[config.mk]
export PLATFORM = asap7
export DESIGN_NAME = psum_normalizer_flat
export DESIGN_NICKNAME = d
export VERILOG_FILES = /design/src/rtl/psum_normalizer_pkg.sv /design/src/rtl/psum_normalizer_if.sv /design/src/rtl/psum_normalizer_lane_div.sv /design/src/rtl/psum_normalizer.sv /design/src/flat_wrapper.sv
export SDC_FILE = /design/constraint.sdc
export NUM_CORES = 1
export LEC_CHECK = 0
export ABC_AREA = 1
export BUFFER_PORTS_ARGS = -buffer_cell BUFx4_ASAP7_75t_R
export CAP_MARGIN = 20
export CORE_AREA = 1 1 22 22.2
export CORNER = TC
export CTS_CLUSTER_SIZE = 24
export DETAILED_ROUTE_END_ITERATION = 6
export DIE_AREA = 0 0 23 23.2
export GPL_TIMING_DRIVEN = 0
export PLACE_DENSITY = 0.75
export SETUP_SLACK_MARGIN = 40.0
export SLEW_MARGIN = 25
export SYNTH_ARGS = -nofsm -noshare
export SYNTH_HDL_FRONTEND = slang
export SYNTH_SLANG_ARGS = --single-unit
export TNS_END_PERCENT = 5
[constraint.sdc]
# times in ps, capacitances in fF
create_clock -name clk -period 1010 [get_ports clk]
set_input_delay 202 -clock clk [delete_from_list [all_inputs] [get_ports clk]]
set_output_delay 202 -clock clk [all_outputs]
set_load 10 [all_outputs]
[src/rtl/psum_normalizer_pkg.sv]
// psum_norm_pkg: shared definitions for the psum normalizer.
//   lw_of / frac_of / sat_max_of : width and constant derivations from the
//                                  block parameters
//   state_t                      : controller states
//   SAT_MAX                      : saturation magnitude for the default obw
package psum_norm_pkg;

    // Lane width carries 4 guard bits above the base psum width.
    function automatic int lw_of(input int bw_psum);
        return bw_psum + 4;
    endfunction

    // One output bit is the sign; the rest are quotient fraction bits.
    function automatic int frac_of(input int obw);
        return obw - 1;
    endfunction

    // Symmetric saturation: -2^(obw-1) is never produced.
    function automatic int sat_max_of(input int obw);
        return (1 << (obw - 1)) - 1;
    endfunction

    localparam int OBW_DEFAULT = 8;
    localparam int SAT_MAX     = sat_max_of(OBW_DEFAULT);

    typedef enum logic [1:0] {IDLE, LOAD, DIV, DONE} state_t;

endpackage

[src/rtl/psum_normalizer_if.sv]
// psum_normalizer_if: vector-in / vector-out handshake bundle.
//   in_valid/in_ready   : input vector handshake
//   psum_in             : col signed lanes, LW bits each, lane 0 in the LSBs
//   sum_in              : unsigned normalizing sum
//   out_valid/out_ready : result handshake
//   norm_out            : col signed lanes, obw bits each, lane 0 in the LSBs
//   div0                : the captured sum was zero
// master = upstream/consumer side, slave = the normalizer.
interface psum_normalizer_if
    import psum_norm_pkg::*;
#(
    parameter int col     = 8,
    parameter int bw_psum = 12,
    parameter int obw     = 8
);
    localparam int LW = lw_of(bw_psum);

    logic                 in_valid;
    logic                 in_ready;
    logic [LW*col-1:0]    psum_in;
    logic [LW-1:0]        sum_in;
    logic                 out_valid;
    logic                 out_ready;
    logic [obw*col-1:0]   norm_out;
    logic                 div0;

    modport master (
        output in_valid, psum_in, sum_in, out_ready,
        input  in_ready, out_valid, norm_out, div0
    );

    modport slave (
        input  in_valid, psum_in, sum_in, out_ready,
        output in_ready, out_valid, norm_out, div0
    );

endinterface

[src/rtl/psum_normalizer_lane_div.sv]
// norm_lane_div: one combinational step of a restoring divider.
//   rem_in  : partial remainder (LW+2 bits)
//   sum     : divisor
//   q_in    : quotient so far
//   rem_out : remainder after shift / conditional subtract
//   q_out   : quotient with the new bit shifted in at the LSB
// The controller keeps rem_in < sum for every lane that is not saturated,
// so the shifted remainder never needs the bit that falls off the top.
module norm_lane_div #(
    parameter int LW = 16,
    parameter int QW = 7
) (
    input  logic [LW+1:0] rem_in,
    input  logic [LW-1:0] sum,
    input  logic [QW-1:0] q_in,
    output logic [LW+1:0] rem_out,
    output logic [QW-1:0] q_out
);
    logic [LW+1:0] shifted;
    logic [LW+1:0] sum_x;
    logic [LW+1:0] diff;
    logic          ge;

    assign shifted = rem_in << 1;
    assign sum_x   = {2'b00, sum};
    assign diff    = shifted - sum_x;
    assign ge      = (shifted >= sum_x);

    assign rem_out = ge ? diff : shifted;
    assign q_out   = (q_in << 1) | QW'(ge);

endmodule

[src/rtl/psum_normalizer.sv]
// psum_normalizer: per-lane psum / sum normalization to signed fixed point.
//   clk, reset : clock, synchronous active-high reset
//   bus        : psum_normalizer_if slave (vector in, normalized vector out)
// One shared restoring divider walks the lanes in order. Each lane costs a
// LOAD cycle (magnitude, sign, saturation detect) plus FRAC DIV cycles, so a
// vector takes col*(FRAC+1) cycles regardless of data.
module psum_normalizer
    import psum_norm_pkg::*;
#(
    parameter int col     = 8,
    parameter int bw_psum = 12,
    parameter int obw     = 8
) (
    input  logic              clk,
    input  logic              reset,
    psum_normalizer_if.slave  bus
);
    localparam int LW     = lw_of(bw_psum);
    localparam int FRAC   = frac_of(obw);
    localparam int RW     = LW + 2;
    localparam int LANE_W = (col  > 1) ? $clog2(col)  : 1;
    localparam int STEP_W = (FRAC > 1) ? $clog2(FRAC) : 1;

    state_t                       state, state_nxt;
    logic [col-1:0][LW-1:0]       psum_r;
    logic [LW-1:0]                sum_r;
    logic                         div0_r;
    logic [LANE_W-1:0]            lane;
    logic [STEP_W-1:0]            step;
    logic [RW-1:0]                rem, rem_nxt;
    logic [FRAC-1:0]              q, q_nxt;
    logic                         neg_r, sat_r;
    logic [col-1:0][obw-1:0]      norm_r;

    logic [LW:0]                  p_ext, mag;
    logic                         step_last, lane_last;
    logic [obw-1:0]               q_ext, sat_pos, res;

    // Sign-extend one bit before negating so the most negative lane value
    // yields its true magnitude.
    assign p_ext     = {psum_r[lane][LW-1], psum_r[lane]};
    assign mag       = p_ext[LW] ? (~p_ext + 1'b1) : p_ext;
    assign step_last = (step == STEP_W'(FRAC - 1));
    assign lane_last = (lane == LANE_W'(col - 1));

    norm_lane_div #(.LW(LW), .QW(FRAC)) u_div (
        .rem_in  (rem),
        .sum     (sum_r),
        .q_in    (q),
        .rem_out (rem_nxt),
        .q_out   (q_nxt)
    );

    assign q_ext   = {1'b0, q_nxt};
    assign sat_pos = obw'(sat_max_of(obw));

    // Lane result from the final divider step; div0 dominates saturation.
    always_comb begin
        res = '0;
        if (!div0_r) begin
            if (sat_r) res = neg_r ? -sat_pos : sat_pos;
            else       res = neg_r ? -q_ext   : q_ext;
        end
    end

    always_ff @(posedge clk) begin
        if (reset) state <= IDLE;
        else       state <= state_nxt;
    end

    always_comb begin
        state_nxt = state;
        case (state)
            IDLE: if (bus.in_valid) state_nxt = LOAD;
            LOAD: state_nxt = DIV;
            DIV:  if (step_last) state_nxt = lane_last ? DONE : LOAD;
            DONE: if (bus.out_ready) state_nxt = IDLE;
            default: state_nxt = IDLE;
        endcase
    end

    always_ff @(posedge clk) begin
        if (reset) begin
            psum_r <= '0;
            sum_r  <= '0;
            div0_r <= 1'b0;
            lane   <= '0;
            step   <= '0;
            rem    <= '0;
            q      <= '0;
            neg_r  <= 1'b0;
            sat_r  <= 1'b0;
            norm_r <= '0;
        end else begin
            case (state)
                IDLE: begin
                    if (bus.in_valid) begin
                        psum_r <= bus.psum_in;
                        sum_r  <= bus.sum_in;
                        div0_r <= (bus.sum_in == '0);
                        lane   <= '0;
                    end
                end
                LOAD: begin
                    rem   <= RW'(mag);
                    q     <= '0;
                    step  <= '0;
                    neg_r <= p_ext[LW];
                    sat_r <= (mag >= {1'b0, sum_r});
                end
                DIV: begin
                    rem  <= rem_nxt;
                    q    <= q_nxt;
                    step <= step + 1'b1;
                    if (step_last) begin
                        norm_r[lane] <= res;
                        if (!lane_last) lane <= lane + 1'b1;
                    end
                end
                default: ;
            endcase
        end
    end

    assign bus.in_ready  = (state == IDLE);
    assign bus.out_valid = (state == DONE);
    assign bus.norm_out  = norm_r;
    assign bus.div0      = div0_r;

endmodule

[src/flat_wrapper.sv]
// flat-port wrapper written by rule: the top's interface ports become plain ports
module psum_normalizer_flat import psum_norm_pkg::*;
#(
    parameter int col     = 8,
    parameter int bw_psum = 12,
    parameter int obw     = 8
)
  (clk, reset, bus_in_valid, bus_psum_in, bus_sum_in, bus_out_ready, bus_in_ready, bus_out_valid, bus_norm_out, bus_div0);
  psum_normalizer_if #(.col(col), .bw_psum(bw_psum), .obw(obw)) bus_i ();
  input  logic clk;
  input  logic reset;
  input wire logic [$bits(bus_i.in_valid)-1:0] bus_in_valid;
  input wire logic [$bits(bus_i.psum_in)-1:0] bus_psum_in;
  input wire logic [$bits(bus_i.sum_in)-1:0] bus_sum_in;
  input wire logic [$bits(bus_i.out_ready)-1:0] bus_out_ready;
  output wire logic [$bits(bus_i.in_ready)-1:0] bus_in_ready;
  output wire logic [$bits(bus_i.out_valid)-1:0] bus_out_valid;
  output wire logic [$bits(bus_i.norm_out)-1:0] bus_norm_out;
  output wire logic [$bits(bus_i.div0)-1:0] bus_div0;
  assign bus_i.in_valid = bus_in_valid;
  assign bus_i.psum_in = bus_psum_in;
  assign bus_i.sum_in = bus_sum_in;
  assign bus_i.out_ready = bus_out_ready;
  assign bus_in_ready = bus_i.in_ready;
  assign bus_out_valid = bus_i.out_valid;
  assign bus_norm_out = bus_i.norm_out;
  assign bus_div0 = bus_i.div0;
  psum_normalizer #(.col(col), .bw_psum(bw_psum), .obw(obw)) u_core (.clk(clk), .reset(reset), .bus(bus_i));
endmodule
==> results of run 1 <==
-- cells in the final DEF, fill, tap and decap left out, types with 3 or more instances in the layout --
master and n:
OA22x2 3, NAND2x1 102, OAI21x1 116, OA21x2 248
BUFx8 26, NOR2x2 14, INVx3 3, AND3x1 13
OA211x2 8, AO22x1 17, AOI22x1 6, NOR2x1 181
BUFx2 85, BUFx4 217, BUFx4f 8, AOI21x1 234
INVx1 254, OAI22x1 9, BUFx3 11, BUFx6f 10
NAND3x1 12, DFFHQNx1 242, NAND2x2 7, OR4x1 4
AND2x2 24, AO21x1 120, BUFx12f 8, XOR2x2 20
BUFx10 6, XNOR2x2 12, OR3x1 7, NOR3x1 4
OR2x2 3
-- layout make-up --
cell class	count	area share (%)
inverters	258	4.56
plain buffers	111	4.28
clock buffers	48	2.90
clock inverters	3	0.0874
flip-flops and latches	242	28.2
repair buffers	213	8.69
multi-input cells	1172	49.5
well taps	156	1.82
-- through the flow --
step / utilization, % / total power [mW]
final: 56.7 / 1.20
after global routing: 56.7 / 1.23
after CTS: 56.7 / 1.20
after detailed placement: 55.0 / 0.964
after global placement: 55.0 / 0.960
after floorplan: - / 0.878
-- registers in the layout (all words and copies together) (netlist names) --
| signal | flops |
|---|---|
| u_core.bus.div0 | 1 |
| u_core.step | 3 |
| u_core.lane | 3 |
| u_core.psum_r | 128 |
| u_core.sat_r | 1 |
| u_core.state | 2 |
| u_core.q | 6 |
| u_core.neg_r | 1 |
| u_core.rem | 17 |
| u_core.bus.norm_out | 64 |
| u_core.sum_r | 16 |
-- routing by layer --
layer / wire, um / part of all wire (%) / vias to the layer above / track usage, %
M7: 5 / 0.087 / - / 0
M6: 0 / 0 / 2 / 0
M5: 149 / 2.6 / 2 / 2.06
M4: 578 / 10 / 161 / 3.11
M3: 2890 / 50 / 928 / 27.7
M2: 2100 / 37 / 9012 / 29.3
M1: - / - / 6345 / -
-- final timing paths --
kind / to / slack [ps]
hold reg to reg: u_core.bus.norm_out[24] / 66
setup / recovery: u_core.sat_r / 537
setup reg to reg: u_core.sat_r / 537
hold / removal: u_core.bus.norm_out[24] / 66
-- critical path: cells and delay by family (launching register included) --
family	cells	cell delay, ps
DFF	1	73
buffers and inverters	4	110
and+or+nand+nor	4	108
AOI/OAI and AO/OA	6	121
xor gates and xnor gates	1	37
-- logic make-up (layout without fill, tap and decap cells) --
| group | after synthesis | in the layout | share of synthesized area [%] |
|---|---|---|---|
| compound gates | 763 | 763 | 38.2 |
| fa+ha+maj | 3 | 3 | 0.216 |
| simple gates | 374 | 374 | 16.4 |
| buf+inv | 369 | 633 | 10.2 |
| flops | 242 | 242 | 32.6 |
| xor+xnor | 32 | 32 | 2.37 |
-- synthesized netlist by cell type (8+ instances only) --
master,n,area [um2]
AO21x1,120,10.5
DFFHQNx1,242,70.6
AND3x1,13,1.14
NAND2x1,102,8.92
NOR2x2,14,2.04
AND2x2,24,2.10
BUFx3,11,0.962
OA21x2,248,25.3
NAND3x1,12,1.92
BUFx2,77,5.61
AO22x1,17,2.23
NOR2x1,181,15.8
AOI21x1,234,27.3
XNOR2x2,12,1.92
BUFx6f,10,1.46
XOR2x2,20,3.21
BUFx12f,8,2.10
INVx1,254,11.1
OAI22x1,9,1.31
OAI21x1,116,13.5
OA211x2,8,0.933
-- power by group through the flow --
stage,clock network [mW],logic (mW),registers (mW)
6_report,0.239,0.580,0.380
5_1_grt,0.250,0.603,0.382
4_1_cts,0.240,0.577,0.380
3_5_place_dp,0,0.575,0.389
3_3_place_gp,0,0.571,0.389
2_1_floorplan,0,0.495,0.383
==> flow_summary.toml, run 1 <==
[finish]
nets = 2176
drive_gt1_share_pct = 35.2
fin_cells = 2203
finish.instance_area_um2 = 250
multi_input_area_um2 = 124
n_fill_cell = 2283
antenna_cells = 0
area_delta_synth_final_pct = 15.6
regArea_um2 = 70.6

[critical_path]
crit_chain = "INVx4 -> BUFx6f -> NOR2x1 -> AO22x1 -> OAI21x1 -> NAND2x1 -> BUFx6f -> BUFx6f -> NAND3x1 -> NAND2x1 -> XOR2x2 -> OAI21x1 -> OAI21x1 -> AOI21x1 -> AOI21x1"
crit_type = "reg -> reg"
cp_slowest_cell = "DFFHQNx1"
crit_fanout = 10
crit_start = "u_core.lane[0]"
critPathArrivalTime_ps = 563
start_kind = "flop"
cpPeakStageDelay_ps = 73
endpoint_kind = "flop"
r2r-start = "u_core.lane[0]"
reg2regPathDepth = 15
crit_required_ps = 1100

[clock_tree]
cts-hold-fix-buffers = 0
clk_path_buf_depth = 3
cts_tree = "done"
cts-root-buf = "BUFx4"
clk_latency_ps = 106
cts_made_buffers = 29
htree_levels = 1
path_clk_slew_ps = 16
cts_sinks = 242
cts_resized = 0
post-cts-setup-buffers = 0

[place]
place_congestion = 0.605
post-place-ws_ps = 544
place_area_um2 = 243
dp.cells = 2152
dp_hpwl_um = 4590
port_buffers = 213

[floorplanning]
die_h_um = 23.2
io_pins = 215
chipWidth_um = 23
coreArea_um2 = 441
die-area_um2 = 534
initial_core_util_pct = 49.0
placementRows = 78

[global_routing]
grt_pass1_vias = 15300
grt_start_max_net_pins = 15
grtUsageTotal_pct = 12.9
grt_pass1_wl_um = 8610
grt_remaining_overflow = 0

[timing]
hold_viol = 0
fin_setup_tns_ps = 0
maxSlewViolCount = 0
max_freq_mhz = 2110
min_period_over_period_pct = 46.8
finalCriticalPeriod_ps = 473
tightest_slew_ps = 118
setup_viol = 0
timing.final.ws_setup_ps = 537
rsz0062_at_grt = "no"
whs_ps = 66.0
final.setup_skew_ps = 9.37
slew_headroom_pct = 63.0

[logic_synthesis]
yosysUniqueCellTypes = 41
syn_nets = 1932
ys_seq_elements = 242
async_reset_ff_share_pct = 0
synth_cells = 1783
netlist_area_um2 = 216
ys.flop_type = "DFFHQNx1"
synth_area_per_cell_um2 = 0.121
ys_warn_count = 1
yosysSeqAreaShare_pct = 32.6

[worst_hold_path]
hold_start = "u_core.bus.norm_out[24]"
hp-class = "reg -> reg"
min_path_cells = 2

[routing]
vias = 16500
routedWlPerCell_um = 2.60
dr.pass1.iters = 4
route.detailed.drc = 0
antenna_left = 0
drtIter0Drc = 283
vias_per_cell = 7.47
routed_wl_um = 5730

[power]
p_sw_uw = 476
seqPwrFrac_pct = 31.7
p_clk_share_pct = 20.0
sw_frac_of_total_pct = 39.6
worst_ir_drop_vdd_mv = 1.85
combPwrFrac_pct = 48.4
power_density_nw_per_um2 = 4800
power_leakage_nw = 238
p_int_uw = 724

[status]
run_status = "completed"

[flow_run]
max_cap_viol_count = 0
Note: power is estimated with default switching activity, not from simulation.
==> run 2: changes to the inputs <==
- ABC_AREA: 1 -> 0
- CORE_AREA: 1 1 22 22.2 -> 1 1 21 21.2
- DIE_AREA: 0 0 23 23.2 -> 0 0 22 22.2
- PLACE_DENSITY: 0.75 -> 0.79
- clock period: 1010 -> 433 ps (I/O delays scaled with it)
==> run 2 against run 1 <==
Effect of this change: the flow now finishes with violations (negative setup slack); sequential cell count unchanged; sequential power is 110% higher; final cell count is 7.4% lower; maximum frequency fell by 11%.
==> flow_summary.toml, run 2 <==
[status]
run_status = "complete, but fails checks"
failed_checks = "negative setup slack"

[logic_synthesis]
yosys.area.top_type = "DFFHQNx1"
synth_top_area_share_pct = 35.7
yosysMostFrequentCell = "OA211x2"
ys_seq_elements = 242
async_reset_ff_share_pct = 0
synth.top_cells.by_area = "DFFHQNx1 (36%), OA211x2 (15%), NAND2x1 (8.4%), INVx1 (4.5%), OR2x2 (4.3%)"
ys_warn_count = 1
yosysUniqueCellTypes = 42
synth_cells = 1594
ys.flop_type = "DFFHQNx1"
synth_area_per_cell_um2 = 0.124
netlist_area_um2 = 198
yosysSeqAreaShare_pct = 35.7
synthTopCellsByCount = "OA211x2 (250), DFFHQNx1 (242), INVx1 (203)"
syn_nets = 1743

[timing]
setup_viol = 77
finalCriticalPeriod_ps = 534
slew_headroom_pct = 71.1
min_period_over_period_pct = 123
max_freq_mhz = 1870
rsz0062_at_grt = "yes"
hold_viol = 0
fin_setup_tns_ps = -1357
final.setup_skew_ps = 8.82
maxSlewViolCount = 0
timing.final.ws_setup_ps = -101
whs_ps = 18.8
tightest_slew_ps = 92.6

[clock_tree]
cts_tree = "done"
path_clk_slew_ps = 18
cts_sinks = 242
clk_path_buf_depth = 3
htree_levels = 1
cts_made_buffers = 29
cts-hold-fix-buffers = 0
clk_latency_ps = 106
cts-root-buf = "BUFx4"

[routing]
routedWlPerCell_um = 2.67
vias_per_cell = 7.93
wl_m3_um = 2690
wl_m2_um = 1870
routed_wl_um = 5440
m4_length_um = 621
dr.pass1.iters = 4
route.detailed.drc = 0
drtIter0Drc = 456
vias = 16200
antenna_left = 0

[floorplanning]
placementRows = 74
coreArea_um2 = 398
die-area_um2 = 488
initial_core_util_pct = 49.7
die_h_um = 22.2
io_pins = 215
chipWidth_um = 22

[critical_path]
crit_type = "reg -> reg"
r2r_slack_ps = -101
cpPeakStageDelay_ps = 77
start_kind = "flop"
r2r-end = "u_core.sat_r"
critPathArrivalTime_ps = 625
crit_required_ps = 524
cp_slowest_cell = "DFFHQNx2"
crit_chain = "BUFx6f -> BUFx6f -> NAND2x1 -> OA211x2 -> OR4x1 -> AO222x2 -> OR5x1 -> OA21x2 -> XOR2x2 -> XNOR2x2 -> AND5x1 -> AND5x1 -> OA31x2"
crit_start = "u_core.lane[1]"
crit_path_end = "u_core.sat_r"
reg2regPathDepth = 13
endpoint_kind = "flop"
r2r-start = "u_core.lane[1]"
crit_fanout = 7

[power]
power_density_nw_per_um2 = 9070
sw_frac_of_total_pct = 30.9
p_int_mw = 1.48
p_clk_share_pct = 25.3
power_mw = 2.14
combPwrFrac_pct = 37.6
p_sw_uw = 660
power_leakage_nw = 231
seqPwrFrac_pct = 37.2
worst_ir_drop_vdd_mv = 2.81

[finish]
mostFrequentLayoutCell = "OA211x2"
nets = 2019
fin_cells = 2041
max_flop_register = "u_core.psum_r"
mostFrequentLayoutCells = "OA211x2 (250), DFFHQNx1 (239), BUFx4 (216)"
antenna_cells = 0
largest_register_ffs = 128
n_fill_cell = 2049
drive_gt1_share_pct = 49.7
area_delta_synth_final_pct = 19.1

[global_routing]
grt_remaining_overflow = 0
grt_start_max_net_pins = 16
grt_pass1_vias = 14700
grtUsageTotal_pct = 13.1
grt_pass1_wl_um = 8050

[place]
post-place-ws_ps = -112
dp.cells = 1955
port_buffers = 213
dp_hpwl_um = 4200
place_congestion = 0.677

[flow_run]
max_cap_viol_count = 0

[worst_hold_path]
hp-class = "in -> reg"
run 2: changes by cell type after synthesis, sizes merged, moves of 26 or more:
| cell | delta |
|---|---|
| OA211 | +242 |
| AOI21 | -228 |
| OR4 | +26 |
| NAND2 | +81 |
| OR2 | +94 |
| XNOR2 | +27 |
| AO21 | -54 |
| AND2 | +33 |
| OAI21 | -110 |
| AND3 | +34 |
| NOR2 | -160 |
| INV | -53 |
| OR3 | +48 |
| OA21 | -210 |
run 2: kinds of logic (layout without fill, tap and decap cells):
kind of cell | Yosys count | in the layout | share of synthesized area (%)
simple gates | 531 | 531 | 24.1
compound gates | 441 | 441 | 26.3
buf+inv | 318 | 617 | 9.06
flops | 242 | 242 | 35.7
xor+xnor | 50 | 50 | 4.07
fa+ha+maj | 12 | 12 | 0.833
run 2: worst min-delay path by stage:
stage / from / slack, ps / end / cells past startpoint
floorplan: u_core.psum_r[62] / 74 / u_core.psum_r[62] / 2
global placement: u_core.bus.norm_out[43] / 71 / u_core.bus.norm_out[43] / 2
detailed placement: u_core.bus.norm_out[43] / 71 / u_core.bus.norm_out[43] / 2
CTS: bus_psum_in[68] / 15 / u_core.psum_r[68] / 2
global route: bus_psum_in[74] / 11 / u_core.psum_r[74] / 2
finish: bus_psum_in[74] / 19 / u_core.psum_r[74] / 2
run 2: power groups by stage:
stage / sequential (mW) / combinational, mW / clock [mW]
final: 0.794 / 0.802 / 0.540
after global routing: 0.796 / 0.830 / 0.563
after CTS: 0.793 / 0.793 / 0.539
after detailed placement: 0.815 / 0.766 / 0
after global placement: 0.815 / 0.760 / 0
after floorplan: 0.808 / 0.649 / 0
run 2: repair_timing:
item / 4_1_cts / 5_1_grt
cloned: 1 / 0
setup buffers: 26 / 5
gates resized for setup: 34 / 2
setup endpoints to repair: 84 / 84
pin swaps: 63 / 19
run 2: critical path, delay by kind of cell (launching register included):
family / cells / cell delay, ps
flip-flops: 1 / 77
AO/OA/AOI/OAI: 4 / 140
AND/OR/NAND/NOR: 5 / 186
XOR/XNOR: 2 / 64
buffers and inverters: 2 / 51
run 2: final cells by class:
type / count / area [um2] / area share (%)
tap: 148 / 4.32 / 1.83
clock inverter: 4 / 0.365 / 0.155
timing repair buffer: 245 / 24.7 / 10.5
sequential: 242 / 70.6 / 30.0
inverter: 205 / 9.03 / 3.83
clock buffer: 50 / 6.95 / 2.95
buffer: 113 / 9.87 / 4.19
multi-input combinational: 1034 / 110 / 46.6
run 2: routing by layer:
| layer | global-route usage, % | up-vias |
|---|---|---|
| M1 | - | 6049 |
| M6 | 0 | 0 |
| M7 | 0 | - |
| M5 | 3.75 | 2 |
| M2 | 28.4 | 8613 |
| M3 | 28.2 | 1284 |
| M4 | 3.12 | 244 |
run 2: per-stage QoR:
| stage | instance area [um2] | utilization, % |
|---|---|---|
| after floorplan | 198 | - |
| after global placement | 224 | 56.3 |
| after detailed placement | 224 | 56.3 |
| after CTS | 235 | 59.1 |
| after global routing | 236 | 59.2 |
| final | 236 | 59.2 |
==> run 3: changes to the inputs <==
- BUFFER_PORTS_ARGS: -buffer_cell BUFx4_ASAP7_75t_R -> -buffer_cell BUFx2_ASAP7_75t_R
==> run 3 against run 2 <==
Effect of this change: die area unchanged; clock-buffer cell count decreased by 1; critical path depth unchanged; register-to-register slack improved by 9 ps; first-iteration DRC count increased by 1.1%; worst hold slack got worse by 5.8 ps; final cell count about the same; power decreased by 1.5%; largest cell class unchanged; the run still ends with negative setup slack unresolved; setup slack improved by 8.8 ps; clock power decreased by 3%.
==> flow_summary.toml, run 3 (same netlist as run 2, synthesis figures left out) <==
[floorplanning]
initial_core_util_pct = 49.7
placementRows = 74
coreArea_um2 = 398
die_h_um = 22.2
chipWidth_um = 22
die-area_um2 = 488
io_pins = 215

[global_routing]
grt_pass1_vias = 14800
grt_start_max_net_pins = 15
grt_pass1_wl_um = 8030
grt_remaining_overflow = 0
grtUsageTotal_pct = 13.1

[timing]
timing.final.ws_setup_ps = -92.1
tightest_slew_ps = 92.8
setup_viol = 77
hold_viol = 0
maxSlewViolCount = 0
min_period_over_period_pct = 121
rsz0062_at_grt = "yes"
final.setup_skew_ps = 9.30
finalCriticalPeriod_ps = 525
whs_ps = 13.0
max_freq_mhz = 1900
slew_headroom_pct = 71.0

[finish]
area_delta_synth_final_pct = 16.2
mostFrequentLayoutCell = "BUFx2"
final_util_pct = 57.7
mostFrequentLayoutCells = "BUFx2 (311), OA211x2 (250), DFFHQNx1 (241)"
regArea_um2 = 70.6
fin_cells = 2042
multi_input_area_um2 = 110
drive_gt1_share_pct = 49.8
antenna_cells = 0
nets = 2020
largest_register_ffs = 128
max_flop_register = "u_core.psum_r"
n_fill_cell = 2082

[critical_path]
cp_slowest_cell = "DFFHQNx1"
cp_top_family = "simple AND/OR/NAND/NOR gates"
start_kind = "flop"
crit_type = "reg -> reg"
cpPeakStageDelay_ps = 66
crit_path_frequent_cell = "AND5x1"
endpoint_kind = "flop"
critPathArrivalTime_ps = 616
crit_chain = "BUFx6f -> BUFx12f -> NAND2x1 -> OA211x2 -> OR3x1 -> AO222x2 -> OR5x1 -> OA21x2 -> XOR2x2 -> XNOR2x2 -> AND5x1 -> AND5x1 -> OA31x2"
cp_num_buf_inv = 2
crit_fanout = 10
r2r_slack_ps = -92
crit_required_ps = 524

[power]
power_density_nw_per_um2 = 9150
worst_ir_drop_vdd_mv = 2.60
power_leakage_nw = 220

[routing]
route.detailed.drc = 0
dr.pass1.iters = 4
drtIter0Drc = 461
antenna_left = 0
vias = 16200
routedWlPerCell_um = 2.65
routed_wl_um = 5420
vias_per_cell = 7.96

[clock_tree]
cts_made_buffers = 29
path_clk_slew_ps = 16
cts_sinks = 242
cts-root-buf = "BUFx4"
cts_tree = "done"
htree_levels = 1
clk_latency_ps = 106
clk_path_buf_depth = 3

[place]
dp.cells = 1955
place_congestion = 0.679
port_buffers = 213
dp_hpwl_um = 4190

[flow_run]
max_cap_viol_count = 0

[status]
failed_checks = "negative setup slack"
run_status = "complete, but fails checks"

[worst_hold_path]
hp-class = "in -> reg"
[run 3: cell count changes in the layout (fill, tap and decap cells not counted), sizes merged]
cell,before,now
INV,209,210
[run 3: area by class of cell]
type | count | area share [%]
Multi-Input combinational cell | 1034 | 47.8
Buffer | 113 | 4.50
Timing Repair Buffer | 246 | 8.14
Tap cell | 148 | 1.88
Inverter | 205 | 3.93
Sequential cell | 242 | 30.7
Clock buffer | 49 | 2.90
Clock inverter | 5 | 0.159
[run 3: worst paths after layout]
kind | from | to | cells after the start
max | u_core.lane[1] | u_core.sat_r | 13
min | bus_psum_in[64] | u_core.psum_r[64] | 2
max reg2reg | u_core.lane[1] | u_core.sat_r | 13
min reg2reg | u_core.bus.norm_out[43] | u_core.bus.norm_out[43] | 2
[run 3: routing by layer]
layer	global-route usage [%]	routed length, um	part of all wire [%]
M4	2.94	628	12
M2	28.5	1850	34
M7	0	0	0
M3	27.8	2660	49
M6	0	0	0
M5	4.25	285	5.3
[run 3: what timing repair did]
action                                  4_1_cts  5_1_grt
setup buffers                                25        6
hold buffers                                  0        0
pin swaps                                    47       28
resized for setup                            43        9
endpoints found under the setup margin       84       84
cloned                                        2        0
[run 3: power by group]
part / internal [mW] / leakage, nW / switching [mW]
Clock: 0.279 / 8.86 / 0.244
Sequential: 0.749 / 54.1 / 0.0456
Combinational: 0.420 / 157 / 0.367
[run 3: metrics by stage]
step	total power, mW	worst slack, ps	area [um2]	setup TNS [ps]
final	2.10	-92.1	230	-1286
after detailed placement	1.57	-116	218	-3339
after CTS	2.09	-84.9	229	-812
after floorplan	1.46	-72.1	198	-509
after global routing	2.15	-94.9	230	-1930
after global placement	1.56	-115	218	-3221
